## src/rtl/mdu_seq.sv

```systemverilog
// Radix-2 sequential multiply/divide unit for the RISC-V M extension, valid/ready on both sides.
// Define MDU_FAST_MUL_EN to run multiplies through a single registered multiplier instead.
//
//  state | meaning
//  IDLE  | waiting for an op, InReady high
//  CALC  | one shift-add / shift-subtract iteration per edge
//  FIX   | sign correction and high/low select into Result
//  DONE  | Result held until OutReady
module mdu_seq #(
    parameter int WORDS    = 32,
    parameter int CTRLBITS = 3
) (
    input  logic                clk,
    input  logic                rst_n,
    input  logic                Flush,
    input  logic                InValid,
    output logic                InReady,
    input  logic [CTRLBITS-1:0] Op,
    input  logic [WORDS-1:0]    A,
    input  logic [WORDS-1:0]    B,
    output logic                OutValid,
    input  logic                OutReady,
    output logic [WORDS-1:0]    Result,
    output logic                Busy
);

    localparam int CW = $clog2(WORDS);
    localparam logic [CW-1:0] LAST = CW'(WORDS - 1);
    localparam logic [WORDS-1:0] MOST_NEG = {1'b1, {(WORDS-1){1'b0}}};

    typedef enum logic [1:0] {IDLE, CALC, FIX, DONE} state_t;

    state_t state, state_nx;

    logic [CTRLBITS-1:0] op_q;
    logic [WORDS-1:0]    b_mag;
    logic [2*WORDS-1:0]  acc;
    logic                neg_q;
    logic [CW-1:0]       count;

    logic                accept, is_div, is_rem, signed_a, signed_b, a_neg, b_neg, neg_in;
    logic [WORDS-1:0]    a_abs, b_abs, special_res, fast_res;
    logic                div_zero, div_ovf, fast_hit;

    logic [WORDS:0]      mul_sum, div_sh, div_diff;
    logic                div_ok;
    logic [2*WORDS-1:0]  mul_nx, div_nx, prod_fix;
    logic [WORDS-1:0]    q_fix, r_fix, fix_res;

    assign InReady  = (state == IDLE) && !Flush;
    assign OutValid = (state == DONE);
    assign Busy     = (state != IDLE);
    assign accept   = InValid && InReady;

    always_comb begin
        is_div   = Op[2];
        is_rem   = Op[2] && Op[1];
        signed_a = (Op == CTRLBITS'(1)) || (Op == CTRLBITS'(2)) ||
                   (Op == CTRLBITS'(4)) || (Op == CTRLBITS'(6));
        signed_b = (Op == CTRLBITS'(1)) || (Op == CTRLBITS'(4)) || (Op == CTRLBITS'(6));
        a_neg    = signed_a && A[WORDS-1];
        b_neg    = signed_b && B[WORDS-1];
        a_abs    = a_neg ? -A : A;
        b_abs    = b_neg ? -B : B;
        // remainder follows the dividend; quotient and product follow the sign mismatch
        neg_in   = is_rem ? a_neg : (a_neg ^ b_neg);
        div_zero = is_div && (B == '0);
        div_ovf  = ((Op == CTRLBITS'(4)) || (Op == CTRLBITS'(6))) && (A == MOST_NEG) && (B == '1);
        if (div_zero)
            special_res = is_rem ? A : '1;
        else
            special_res = is_rem ? '0 : A;
    end

`ifdef MDU_FAST_MUL_EN
    logic [2*WORDS+1:0] fast_a, fast_b, fast_prod;
    always_comb begin
        fast_a    = {{(WORDS+2){signed_a && A[WORDS-1]}}, A};
        fast_b    = {{(WORDS+2){signed_b && B[WORDS-1]}}, B};
        fast_prod = fast_a * fast_b;
        fast_hit  = !is_div;
        fast_res  = (Op == CTRLBITS'(0)) ? fast_prod[WORDS-1:0] : fast_prod[2*WORDS-1:WORDS];
    end
`else
    assign fast_hit = 1'b0;
    assign fast_res = '0;
`endif

    always_comb begin
        mul_sum  = {1'b0, acc[2*WORDS-1:WORDS]} + (acc[0] ? {1'b0, b_mag} : '0);
        mul_nx   = {mul_sum, acc[WORDS-1:1]};
        div_sh   = acc[2*WORDS-1:WORDS-1];
        div_diff = div_sh - {1'b0, b_mag};
        div_ok   = !div_diff[WORDS];
        div_nx   = {(div_ok ? div_diff[WORDS-1:0] : div_sh[WORDS-1:0]), acc[WORDS-2:0], div_ok};
        prod_fix = neg_q ? -acc : acc;
        q_fix    = neg_q ? -acc[WORDS-1:0] : acc[WORDS-1:0];
        r_fix    = neg_q ? -acc[2*WORDS-1:WORDS] : acc[2*WORDS-1:WORDS];
        if (op_q[2])
            fix_res = op_q[1] ? r_fix : q_fix;
        else
            fix_res = (op_q == CTRLBITS'(0)) ? prod_fix[WORDS-1:0] : prod_fix[2*WORDS-1:WORDS];
    end

    always_ff @(posedge clk or negedge rst_n) begin
        if (!rst_n) state <= IDLE;
        else        state <= state_nx;
    end

    always_comb begin
        state_nx = state;
        case (state)
            IDLE: if (accept) state_nx = (div_zero || div_ovf || fast_hit) ? DONE : CALC;
            CALC: if (count == LAST) state_nx = FIX;
            FIX:  state_nx = DONE;
            DONE: if (OutReady) state_nx = IDLE;
            default: state_nx = IDLE;
        endcase
        if (Flush) state_nx = IDLE;
    end

    always_ff @(posedge clk or negedge rst_n) begin
        if (!rst_n) begin
            op_q   <= '0;
            b_mag  <= '0;
            acc    <= '0;
            neg_q  <= 1'b0;
            count  <= '0;
            Result <= '0;
        end else if (accept) begin
            op_q  <= Op;
            b_mag <= b_abs;
            acc   <= {{WORDS{1'b0}}, a_abs};
            neg_q <= neg_in;
            count <= '0;
            if (div_zero || div_ovf) Result <= special_res;
            else if (fast_hit)       Result <= fast_res;
        end else if (state == CALC && !Flush) begin
            acc   <= op_q[2] ? div_nx : mul_nx;
            count <= count + 1'b1;
        end else if (state == FIX && !Flush) begin
            Result <= fix_res;
        end
    end

endmodule

```

## config.mk

```make
export PLATFORM = asap7
export DESIGN_NAME = mdu_seq
export DESIGN_NICKNAME = d
export VERILOG_FILES = /design/src/rtl/mdu_seq.sv
export SDC_FILE = /design/constraint.sdc
export NUM_CORES = 1
export LEC_CHECK = 0
export ABC_AREA = 1
export BUFFER_PORTS_ARGS = -buffer_cell BUFx2_ASAP7_75t_R
export CELL_PAD_IN_SITES_DETAIL_PLACEMENT = 0
export CELL_PAD_IN_SITES_GLOBAL_PLACEMENT = 2
export CORE_ASPECT_RATIO = 0.5
export CORE_UTILIZATION = 37
export CORNER = BC
export CTS_CLUSTER_DIAMETER = 5
export DETAILED_ROUTE_END_ITERATION = 16
export PLACE_DENSITY = 0.83
export SLEW_MARGIN = 5
export SYNTH_ARGS = -nofsm -noshare
export SYNTH_HDL_FRONTEND = slang
export SYNTH_SLANG_ARGS = --single-unit
export TNS_END_PERCENT = 100
```

## constraint.sdc

```tcl
# times in ps, capacitances in fF
create_clock -name clk -period 290 [get_ports clk]
set_clock_uncertainty 5 [all_clocks]
set_input_delay 43.5 -clock clk [delete_from_list [all_inputs] [get_ports clk]]
set_output_delay 43.5 -clock clk [all_outputs]
set_load 1 [all_outputs]
```

# After elaboration in Yosys (flattened, before gate mapping)
# Index checks and enable logic that the tools add are counted.
# totals
register_bits,139
in_bits,72
output_inout_bits,35
elab_cells,87
# classes
addsub,8
n_eq_ne,15
mux,29
bitwise_logic,1
n_reduce_logical,27
# ops
cell,n
2-to-1 mux 32 bit,16
2-to-1 mux 64 bit,4
negation 32 bit,4
== test 32 bit (second input constant),2
negation 64 bit,1
adder 32 x 32 -> 33 bit,1
subtractor 33 x 32 -> 33 bit,1
logical NOT 32 bit,1
logical AND 1 bit,10
2-to-1 mux 2 bit,5
2-to-1 mux 5 bit,2
case mux 2 bit (4 select lines),1
logical OR 1 bit,7
== test 3 bit (second input constant),2
inequality test 3 bit (second input constant),2
AND reduction 3 bit,2
nonzero test 2 bit,3
adder 5 x 1 -> 5 bit (second input constant),1
== test 5 bit (second input constant),1
== test 2 bit (second input constant),2
== test 3 x 1 -> 1 bit (second input constant),1
== test 3 x 2 -> 1 bit (second input constant),1
logical NOT 3 bit,1
inequality test 3 x 2 -> 1 bit (second input constant),1
7 further kinds,8

# Depth between registers and ports, before layout
# Gate-level depths: netlist (run 1).
# depth
depth_word,9
mapped_depth,17
depth_no_buf,15

# Worst setup path before layout (run 1)
# Ideal clock, no wire load.
# synth_path
path_kind,register to register
from,register acc[31]
to,register acc[38]
setup_time_ps,15.1
arrival_ps,291.8
required_time_ps,269.9
path_slack_ps,-22.0
path_stages_with_launch,16
n_path_buf,2
period_less_slack_ps,312.0
path_cell_list,DFFASRHQNx1 -> BUFx2 -> INVx1 -> NOR2x1 -> FAx1 -> OAI21x1 -> AOI21x1 -> NAND2x1 -> AOI21x1 -> OAI21x1 -> NAND2x2 -> XOR2x2 -> BUFx6f -> AO21x1 -> NOR2x1 -> OAI21x1
# synth_between
elab_chain_len,5
# synth_lines
element,line_no,text
from (decl),37,logic [2*WORDS-1:0] acc;
from (signal assigned),133,"acc <= {{WORDS{1'b0}}, a_abs};"
from (signal assigned),139,acc <= op_q[2] ? div_nx : mul_nx;
subtractor 33 x 32 -> 33 bit,93,"div_diff = div_sh - {1'b0, b_mag};"
2-to-1 mux 32 bit,95,"div_nx = {(div_ok ? div_diff[WORDS-1:0] : div_sh[WORDS-1:0]), acc[WORDS-2:0], div_ok};"
2-to-1 mux 64 bit,139,
2-to-1 mux 64 bit,138,end else if (state == CALC && !Flush) begin
2-to-1 mux 64 bit,130,end else if (accept) begin
# No other way between the ends. The select of a mux whose other input is x is not followed.
# A chain may end at the register's enable or synchronous reset.

# Final worst setup path (run 1)
# layout_path
from,register b_mag[0]
to,register acc[58]
# layout_between
elab_chain_len,5
word_cells_on_any_way,7
classes_between,add/sub: 2; mux: 5
# layout_lines
element,line_no,text
from (decl),36,logic [WORDS-1:0] b_mag;
from (signal assigned),132,b_mag <= b_abs;
subtractor 33 x 32 -> 33 bit or 2-to-1 mux 32 bit (tied branches),"93, 90",
2-to-1 mux 32 bit or adder 32 x 32 -> 33 bit (tied branches),"95, 90",
2-to-1 mux 64 bit *,139,
2-to-1 mux 64 bit *,138,
2-to-1 mux 64 bit *,130,
# Every way passes the cells marked *; elsewhere a longest branch is shown, timed or not. The select of a mux whose other input is x is not followed.

==> metrics.md, run 1 <==
| Metric | Value |
|---|---|
| Pre-CTS WS | `-10.2 ps` |
| Yosys warnings | `1` |
| Hold Path Class | `input port to flop` |
| DR DRC count | `0` |
| Largest cells by area after synthesis | `DFFASRHQNx1 (17%), NAND2x1 (11%), AOI21x1 (10%), OAI21x1 (9.5%), NOR2x1 (9.4%)` |
| Avg Cell Area, Syn | `0.112 sq um` |
| FP Rows | `76` |
| Top-area cell type share of the netlist area | `16.7%` |
| Core Util, Final | `44.2%` |
| Port-buffer cells | `106` |
| CP endpoint kind | `flop` |
| Fin cells | `3585` |
| Area after DPL | `359 sq um` |
| PwrDens | `41000 mW/mm^2` |
| Seq pwr share | `10.0%` |
| Power share of the combinational group | `83.2%` |
| Slew Limit Fails | `0` |
| Leak | `241 nW` |
| Violated checks | `setup timing` |
| Synth Flop Type | `DFFASRHQNx1` |
| Largest stage delay on the critical path | `46 ps` |
| CTS Buf Count | `17` |
| Max-cap violations | `0` |
| DIE HEIGHT | `22.7 microns` |
| GRT Residual Overflow | `0` |
| WL/cell | `2.92 microns` |
| Register area | `52.7 sq um` |
| GRT Util Overall | `12.6%` |
| Vias/cell | `7.82` |
| Drt pass-1 iters | `4` |
| CP Max Fanout | `8` |
| CTS tree | `built` |
| Seq/Total Area, Yosys | `16.7%` |
| Slew margin rel. | `61.0%` |
| Crit path cell chain | `BUFx3 -> NOR2x2 -> FAx1 -> BUFx3 -> INVx2 -> NOR2x1 -> OAI21x1 -> OAI21x1 -> NAND2x1 -> AOI21x1 -> OAI21x1 -> NAND2x2 -> BUFx6f -> NAND2x1 -> AOI21x1 -> OAI21x1` |
| Clk root buf | `BUFx8` |
| Antenna Cells | `0` |
| Max VDD drop | `11.4 mV` |
| Fin crit period | `298 ps` |
| Via Count | `28032` |
| Tcrit/Tclk final | `103%` |
| Distinct cells, synth | `46` |
| Crit-path slowest cell | `DFFASRHQNx1` |
| Outcome | `complete, but fails checks` |
| Initial DRC count | `495` |
| # clock sinks | `139` |
| Synthesis-stage register bit count | `139` |
| Startpoint types | `flop` |
| # nets final | `3456` |
| Antenna Nets Post-Route | `0` |
| RSZ-0062 raised after global routing | `yes` |
| Final worst slack | `-7.84 ps` |
| Asr flop ratio synth | `100%` |
| H-tree levels | `4` |
| Clock share of power | `6.8%` |
| Total power | `15.3 mW` |
| Fillers | `4578` |
| Hold Path Origin | `A[21]` |
| Commonest cells in the netlist | `NAND2x1 (397), NOR2x1 (339), INVx1 (319)` |
| First-pass GRT wire length | `14.9 mm` |
| Net Sw Frac | `51.7%` |
| Worst path required time | `330 ps` |
| R2r startpoint | `b_mag[0]` |
| Pin count of the biggest net entering global routing | `54` |
| Sw Pwr | `7.93 mW` |
| Clock transition at path regs | `13 ps` |
| # setup viols final | `31` |
| Gp weighted congestion | `0.669` |
| Initial cell density of the core | `37.3%` |
| Fin area | `375 sq um` |
| Routed Wire Length | `10.5 mm` |
| Area Growth Syn to Fin | `18.4%` |
| Syn Std Cell Area | `316 sq um` |
| Chip Width | `43.4 microns` |
| Slew @ Worst Pin | `125 ps` |
| Die area | `983 sq um` |
| Critical Path Most Common Cell | `OAI21x1` |
| Number of global-route vias before repair | `24187` |
| Clock latency on the worst-skew pair | `63 ps` |
| Layout cell share with drive strength beyond 1 | `33.5%` |
| Multi-input gate area | `236 sq um` |
| Most numerous cell in the Yosys netlist | `NAND2x1` |
| Io pins | `107` |
| Hold slack | `4.86 ps` |
| Worst EP arrival | `338 ps` |
| Maximum root-to-sink buffer count | `2` |
| Fmax | `3.36 GHz` |
| Class of the most critical setup path | `flop to flop` |
| Sum Neg Setup Slack | `-124 ps` |
| Critical path launch point | `b_mag[0]` |
| Area leader, netlist | `DFFASRHQNx1` |
| Post-DP HPWL | `8.62 mm` |
| Power Internal | `7.42 mW` |
| Post-Synthesis Cells | `2822` |
| Inst Count DP | `3489` |
| Core footprint | `848 sq um` |
| Final hold vios | `0` |
==> cells in the final DEF, fill, tap and decap left out, types with 43 or more instances in the layout <==
cell           n
OAI21x1      257
BUFx3        379
XOR2x2       162
AND3x1        64
AO21x1       215
AOI21x1      277
TIEHIx1      139
NOR2x2        43
AND2x2        85
BUFx6f        56
BUFx2        120
INVx1        310
NOR2x1       328
NAND2x1      376
OA21x2       100
DFFASRHQNx1  139
==> routing by layer <==
metal | vias to the layer above | GRT usage (%) | routed length [microns]
M1 | 10193 | - | -
M2 | 15756 | 29.3 | 3930
M3 | 1864 | 25.9 | 5060
M4 | 217 | 3.77 | 1210
M5 | 2 | 2.32 | 272
M6 | 0 | 0 | 0
M7 | - | 0 | 0
==> power groups by stage <==
stage,sequential [mW],clock [mW],combinational [mW]
after CTS,1.54,1.05,12.4
after detailed placement,1.56,0,12.1
after global placement,1.56,0,12.1
after global routing,1.56,1.08,13.1
after floorplan,1.46,0,9.66
final,1.54,1.05,12.8
==> path summary, 6_finish.rpt <==
check | to | slack, ps | cells after the start
max reg2reg | acc[58] | -8 | 16
min | acc[21] | 5 | 3
max | acc[58] | -8 | 16
min reg2reg | count[3] | 35 | 1
max in group asynchronous | acc[45] | 215 | 4
min in group asynchronous | acc[6] | 14 | 4
==> sequential cells by signal (all words and copies together), names as in the netlist <==
register,count
acc,64
b_mag,32
op_q,3
Result,32
neg_q,1
state,2
count,5
==> layout make-up <==
type	instances	area share [%]
Multi-Input combinational cell	2175	63.0
Sequential cell	139	14.1
Clock inverter	7	0.163
Timing Repair Buffer	562	13.6
Clock buffer	24	1.78
Tap cell	191	1.49
Tie cell	139	1.62
Inverter	348	4.25
==> cells by family after synthesis <==
kind of cell	share of synthesized area, %
compound gates	32.6
xor+xnor	9.94
fa+ha+maj	0.129
buf+inv	9.45
flops	16.7
other cells	0.0138
simple gates	31.2
==> what timing repair did <==
item                                    4_1_cts  5_1_grt
setup buffers                                19       29
cloned                                        3        1
endpoints found under the setup margin       26       57
pin swaps                                    42       59
hold endpoints to repair                     26        0
hold buffers                                 14        0
gates resized for setup                      35       27
==> worst max-delay path, delay by kind of cell, from the launching register on <==
family / cells / cell delay, ps
flops: 1 / 46
buf+inv: 4 / 70
fa+ha+maj: 1 / 21
simple gates: 5 / 65
compound gates: 6 / 64
No activity file was read; power rests on OpenSTA's default activity.
==> run 2: changes to the inputs <==
Settings changed: CTS_BUF_LIST set to BUFx8_ASAP7_75t_R.
==> run 2 against run 1 <==
Effect of this change: the flow still finishes with violations (setup timing); die area is the same; critical path type unchanged; first-iteration DRC count grew 0.61%; count of clock-buffer cells in the layout shrank 5; global-route usage is essentially flat; largest cell class unchanged; non-clock buffer count shrank 25; sequential cell count is the same; critical path depth shrank 1; maximum frequency shrank 1.1%; via count shrank 0.89%.
==> metrics.md, run 2 (synthesis results as in run 1) <==
| Metric | Value |
|---|---|
| Leak | `234 nW` |
| Most frequent cells in the layout | `NAND2x1 (381), BUFx3 (368), NOR2x1 (331)` |
| Pin count of the biggest net entering global routing | `54` |
| Fmax | `3.32 GHz` |
| Fin area | `369 sq um` |
| Worst path required time | `321 ps` |
| # nets final | `3430` |
| Slew @ Worst Pin | `136 ps` |
| Clock transition at path regs | `14 ps` |
| Die area | `983 sq um` |
| # clock sinks | `139` |
| Antenna Nets Post-Route | `0` |
| Gp weighted congestion | `0.669` |
| Area after DPL | `359 sq um` |
| Max-cap violations | `0` |
| # setup viols final | `26` |
| Fin crit period | `301 ps` |
| Worst EP arrival | `332 ps` |
| Multi-input gate area | `236 sq um` |
| Core Util, Final | `43.5%` |
| DIE HEIGHT | `22.7 microns` |
| Startpoint types | `flop` |
| CP endpoint kind | `flop` |
| Chip Width | `43.4 microns` |
| Biggest register | `acc` |
| CTS tree | `built` |
| Clock latency on the worst-skew pair | `55 ps` |
| FP Rows | `76` |
| H-tree levels | `4` |
| DR DRC count | `0` |
| CP Max Fanout | `8` |
| Clk root buf | `BUFx8` |
| Antenna Cells | `0` |
| Class of the most critical setup path | `flop to flop` |
| Slew Limit Fails | `0` |
| Max VDD drop | `10.8 mV` |
| Routed Wire Length | `10.4 mm` |
| Slew margin rel. | `57.6%` |
| Final worst slack | `-11.1 ps` |
| Largest register FFs | `64` |
| Maximum root-to-sink buffer count | `2` |
| Drt pass-1 iters | `5` |
| Initial DRC count | `498` |
| Hold Path Class | `input port to flop` |
| Io pins | `107` |
| PwrDens | `40200 mW/mm^2` |
| Outcome | `complete, but fails checks` |
| Inst Count DP | `3489` |
| GRT Residual Overflow | `0` |
| First-pass GRT wire length | `14.9 mm` |
| WL/cell | `2.93 microns` |
| Initial cell density of the core | `37.3%` |
| Via Count | `27783` |
| Tcrit/Tclk final | `104%` |
| Layout cell share with drive strength beyond 1 | `32.7%` |
| GRT Util Overall | `12.6%` |
| Sum Neg Setup Slack | `-96.7 ps` |
| Hold slack | `9.26 ps` |
| Vias/cell | `7.81` |
| RSZ-0062 raised after global routing | `yes` |
| Commonest non-fill, non-tap cell in the layout | `NAND2x1` |
| Core footprint | `848 sq um` |
| Area Growth Syn to Fin | `16.7%` |
| Register area | `52.7 sq um` |
| Port-buffer cells | `106` |
| Final hold vios | `0` |
| Biggest regs | `acc x64, Result x32, b_mag x32` |
| Post-DP HPWL | `8.62 mm` |
| Fillers | `4572` |
| Violated checks | `setup timing` |
| Fin cells | `3559` |
| CTS Buf Count | `17` |
| Number of global-route vias before repair | `24055` |
-- run 2: path summary, 6_finish.rpt --
kind | slack, ps | from | end | depth (start not counted)
worst max-delay path | -11 | acc[0] | acc[55] | 15
worst min-delay path | 9 | B[31] | b_mag[31] | 3
worst max register to register | -11 | acc[0] | acc[55] | 15
worst min register to register | 35 | count[3] | count[3] | 1
max in group asynchronous | 199 | rst_n | acc[50] | 4
min in group asynchronous | 11 | rst_n | acc[26] | 3
-- run 2: stage by stage --
stage / setup slack (ps) / power (mW)
6_report: -11.1 / 14.8
5_1_grt: -15.1 / 15.3
3_3_place_gp: -10.4 / 13.7
4_1_cts: -2.43 / 14.6
3_5_place_dp: -10.2 / 13.7
2_1_floorplan: -4.78 / 11.1
-- run 2: power breakdown --
part	internal, mW	switching, mW	leakage, nW	total [mW]
sequential	1.20	0.336	15.9	1.54
combinational	5.49	7.16	215	12.6
clock	0.315	0.325	3.50	0.640
-- run 2: cell type report --
type	instances	share of cell area, %
clock buffer	19	0.901
inverter	348	4.30
multi-input combinational	2174	63.9
tie	139	1.65
sequential	139	14.3
timing repair buffer	537	13.3
tap	191	1.51
clock inverter	12	0.241
-- run 2: critical path, stage by stage, from the launching register on --
cell         delay (ps)
DFFASRHQNx1          46
BUFx6f               21
BUFx6f               20
NOR2x2               13
XOR2x2               26
NAND2x2              12
NOR2x1               16
BUFx6f               17
BUFx3                13
NAND2x1               9
NOR2x1               10
NAND2x1              16
NAND3x1              10
AOI21x1              12
AOI21x1              14
OAI21x1              12
-- run 2: timing repair --
item                                    in CTS  in global routing
pin swaps                                   32                 43
endpoints found under the setup margin      23                 54
hold buffers                                 4                  0
setup buffers                               18                 15
endpoints found under the hold margin       20                  0
gates cloned                                 3                  0
resized for setup                           26                 22
-- run 2: metal layers --
metal | up-vias | routed length (microns) | part of all wire [%] | global-route usage, %
M3 | 1757 | 5060 | 49 | 26.1
M7 | - | 0 | 0 | 0
M6 | 4 | 4 | 0.038 | 0
M1 | 10138 | - | - | -
M5 | 5 | 251 | 2.4 | 2.03
M4 | 210 | 1200 | 12 | 3.72
M2 | 15669 | 3900 | 37 | 29.1
==> run 3: changes to the inputs <==
--- a/config.mk
+++ b/config.mk
@@ -7,3 +7,2 @@
 export LEC_CHECK = 0
-export ABC_AREA = 1
 export BUFFER_PORTS_ARGS = -buffer_cell BUFx2_ASAP7_75t_R
@@ -12,3 +11,3 @@
 export CORE_ASPECT_RATIO = 0.5
-export CORE_UTILIZATION = 37
+export CORE_UTILIZATION = 38
 export CORNER = BC
@@ -17,3 +16,3 @@
 export DETAILED_ROUTE_END_ITERATION = 16
-export PLACE_DENSITY = 0.83
+export PLACE_DENSITY = 0.84
 export SLEW_MARGIN = 5
--- a/constraint.sdc
+++ b/constraint.sdc
@@ -5,2 +5,2 @@
 set_output_delay 43.5 -clock clk [all_outputs]
-set_load 1 [all_outputs]
+set_load 10 [all_outputs]
==> run 3 against run 2 <==
Effect of this change: the run still ends with setup timing unresolved; count of clock-buffer cells in the layout is the same; critical path depth shrank 3; sequential power shrank 31%; synthesized area shrank 14%; maximum frequency shrank 10%; non-clock buffer count grew 107; cell count shrank 14%; wire length shrank 10%; critical path type unchanged.
==> metrics.md, run 3 <==
| Metric | Value |
|---|---|
| Outcome | `complete, but fails checks` |
| Violated checks | `setup timing` |
| PwrDens | `26800 mW/mm^2` |
| Distinct cells, synth | `42` |
| Slew Limit Fails | `0` |
| Fin crit period | `335 ps` |
| Hold Path Class | `input port to asynchronous set/reset pin` |
| Final worst slack | `-44.9 ps` |
| RSZ-0062 raised after global routing | `yes` |
| Antenna Cells | `0` |
| Layout cell share with drive strength beyond 1 | `54.0%` |
| Core footprint | `704 sq um` |
| Port-buffer cells | `106` |
| Synth Flop Type | `DFFASRHQNx1` |
| Tcrit/Tclk final | `115%` |
| Inst Count DP | `2970` |
| Fin cells | `3052` |
| Maximum root-to-sink buffer count | `2` |
| GRT Util Overall | `13.3%` |
| Worst EP arrival | `368 ps` |
| Routed Wire Length | `9.35 mm` |
| Seq/Total Area, Yosys | `19.4%` |
| DR top layer | `M6` |
| Max VDD drop | `6.84 mV` |
| Crit path cell chain | `BUFx3 -> BUFx4f -> OR2x2 -> XNOR2x2 -> OR3x1 -> AO21x1 -> AO22x2 -> OA211x2 -> OA21x2 -> OA21x2 -> XNOR2x2 -> AO221x1` |
| Post-Synthesis Cells | `2264` |
| Largest register FFs | `64` |
| Crit-path slowest cell | `DFFASRHQNx1` |
| CP endpoint kind | `flop` |
| Largest cells by area after synthesis | `DFFASRHQNx1 (19%), XNOR2x2 (14%), AO21x1 (8.6%), AND2x2 (6.4%), OA21x2 (5.5%)` |
| Final hold vios | `0` |
| Wire length on M2 | `3.47 mm` |
| Slew margin rel. | `63.2%` |
| Fmax | `2.99 GHz` |
| CTS Buf Count | `17` |
| Vias/cell | `8.41` |
| Clk root buf | `BUFx8` |
| # clock sinks | `139` |
| # nets final | `2941` |
| Syn Std Cell Area | `272 sq um` |
| DIE HEIGHT | `20.9 microns` |
| Io pins | `107` |
| H-tree levels | `4` |
| Most frequent cells in the layout | `BUFx3 (470), AO21x1 (260), XNOR2x2 (235)` |
| Commonest cells in the netlist | `AO21x1 (267), XNOR2x2 (235), AND2x2 (198)` |
| Biggest register | `acc` |
| Total power | `8.97 mW` |
| Clock latency on the worst-skew pair | `55 ps` |
| Initial DRC count | `676` |
| Delay-heaviest family, CP | `compound AO/OA/AOI/OAI gates` |
| Worst path required time | `323 ps` |
| First-pass GRT wire length | `13.4 mm` |
| DR DRC count | `0` |
| Yosys warnings | `1` |
| Pin count of the biggest net entering global routing | `48` |
| Via Count | `25663` |
| Number of global-route vias before repair | `21796` |
| WL/cell | `3.06 microns` |
| GRT Residual Overflow | `0` |
| Area leader, netlist | `DFFASRHQNx1` |
| Asr flop ratio synth | `100%` |
| Clock transition at path regs | `15 ps` |
| Gp weighted congestion | `0.634` |
| M4 Routed Length | `1.23 mm` |
| Area after DPL | `322 sq um` |
| Routed length on M3 | `4.46 mm` |
| Initial cell density of the core | `38.7%` |
| FP Rows | `69` |
| Die area | `834 sq um` |
| Antenna Nets Post-Route | `0` |
| Most numerous cell in the Yosys netlist | `AO21x1` |
| Class of the most critical setup path | `flop to flop` |
| Post-DP HPWL | `7.27 mm` |
| Fin area | `335 sq um` |
| Largest stage delay on the critical path | `44 ps` |
| Biggest regs | `acc x64, Result x32, b_mag x32` |
| WP buf/inv | `2` |
| Slew @ Worst Pin | `118 ps` |
| CTS tree | `built` |
| Leak | `238 nW` |
| CP Max Fanout | `7` |
| Drt pass-1 iters | `4` |
| Core Util, Final | `47.6%` |
| Startpoint types | `flop` |
| Area Growth Syn to Fin | `23.2%` |
| Synthesis-stage register bit count | `139` |
| Avg Cell Area, Syn | `0.120 sq um` |
| Chip Width | `39.8 microns` |
| Commonest non-fill, non-tap cell in the layout | `BUFx3` |
| Max-cap violations | `0` |
| Top-area cell type share of the netlist area | `19.4%` |
| # setup viols final | `65` |
-- run 3: metrics by stage --
| step | setup WS (ps) | hold slack [ps] | TNS (ps) |
|---|---|---|---|
| after floorplan | -103 | 21.6 | -3242 |
| after global placement | -76.1 | 34.3 | -3674 |
| after detailed placement | -78.1 | 34.4 | -3782 |
| after CTS | -40.1 | 4.93 | -1708 |
| after global routing | -49.8 | 6.41 | -2140 |
| final | -44.9 | 7.76 | -2006 |
-- run 3: kinds of logic after synthesis --
logic type,Yosys count,synth area share (%)
other,1,0.0161
DFF,139,19.4
AOI/OAI and AO/OA,727,29.6
buffers and inverters,328,7.43
xor gates and xnor gates,286,16.9
and+or+nand+nor,748,25.0
adders and majority gates,35,1.74
-- run 3: metal layers --
layer / vias up / GRT usage, %
M1: 9117 / -
M4: 173 / 3.68
M5: 4 / 2.00
M7: - / 0
M3: 1956 / 26.6
M2: 14413 / 32.2
M6: 0 / 0
-- run 3: path summary, 6_finish.rpt --
kind                       slack (ps)  cells after the start       start          to
setup / recovery                  -45                     12      acc[0]     acc[62]
hold / removal                      8                      2       rst_n   b_mag[31]
setup reg to reg                  -45                     12      acc[0]     acc[62]
hold reg to reg                    35                      1  Result[21]  Result[21]
max in group asynchronous         191                      3       rst_n  Result[31]
min in group clk                   14                      3       Op[0]     op_q[0]
-- run 3: power breakdown --
group          internal, mW  total (mW)  switching [mW]
clock network         0.315       0.635           0.320
registers             0.879        1.07           0.189
logic                  4.06        7.27            3.21
total                  5.25        8.97            3.72
-- run 3: layout make-up --
class                      instances  area, sq um
timing repair buffer             644         59.0
fill                            3763          369
inverter                         129         5.70
sequential                       139         52.7
tie                              139         6.08
clock inverter                    12        0.889
clock buffer                      19         3.32
tap                              173         5.04
multi-input combinational       1797          202
-- run 3: repair_timing --
| action | CTS | global route |
|---|---|---|
| pin swaps | 48 | 44 |
| hold buffers | 3 | 0 |
| endpoints found under the setup margin | 65 | 66 |
| gates cloned | 8 | 0 |
| setup buffers | 27 | 16 |
| resized for setup | 61 | 27 |
| hold endpoints to repair | 26 | 0 |
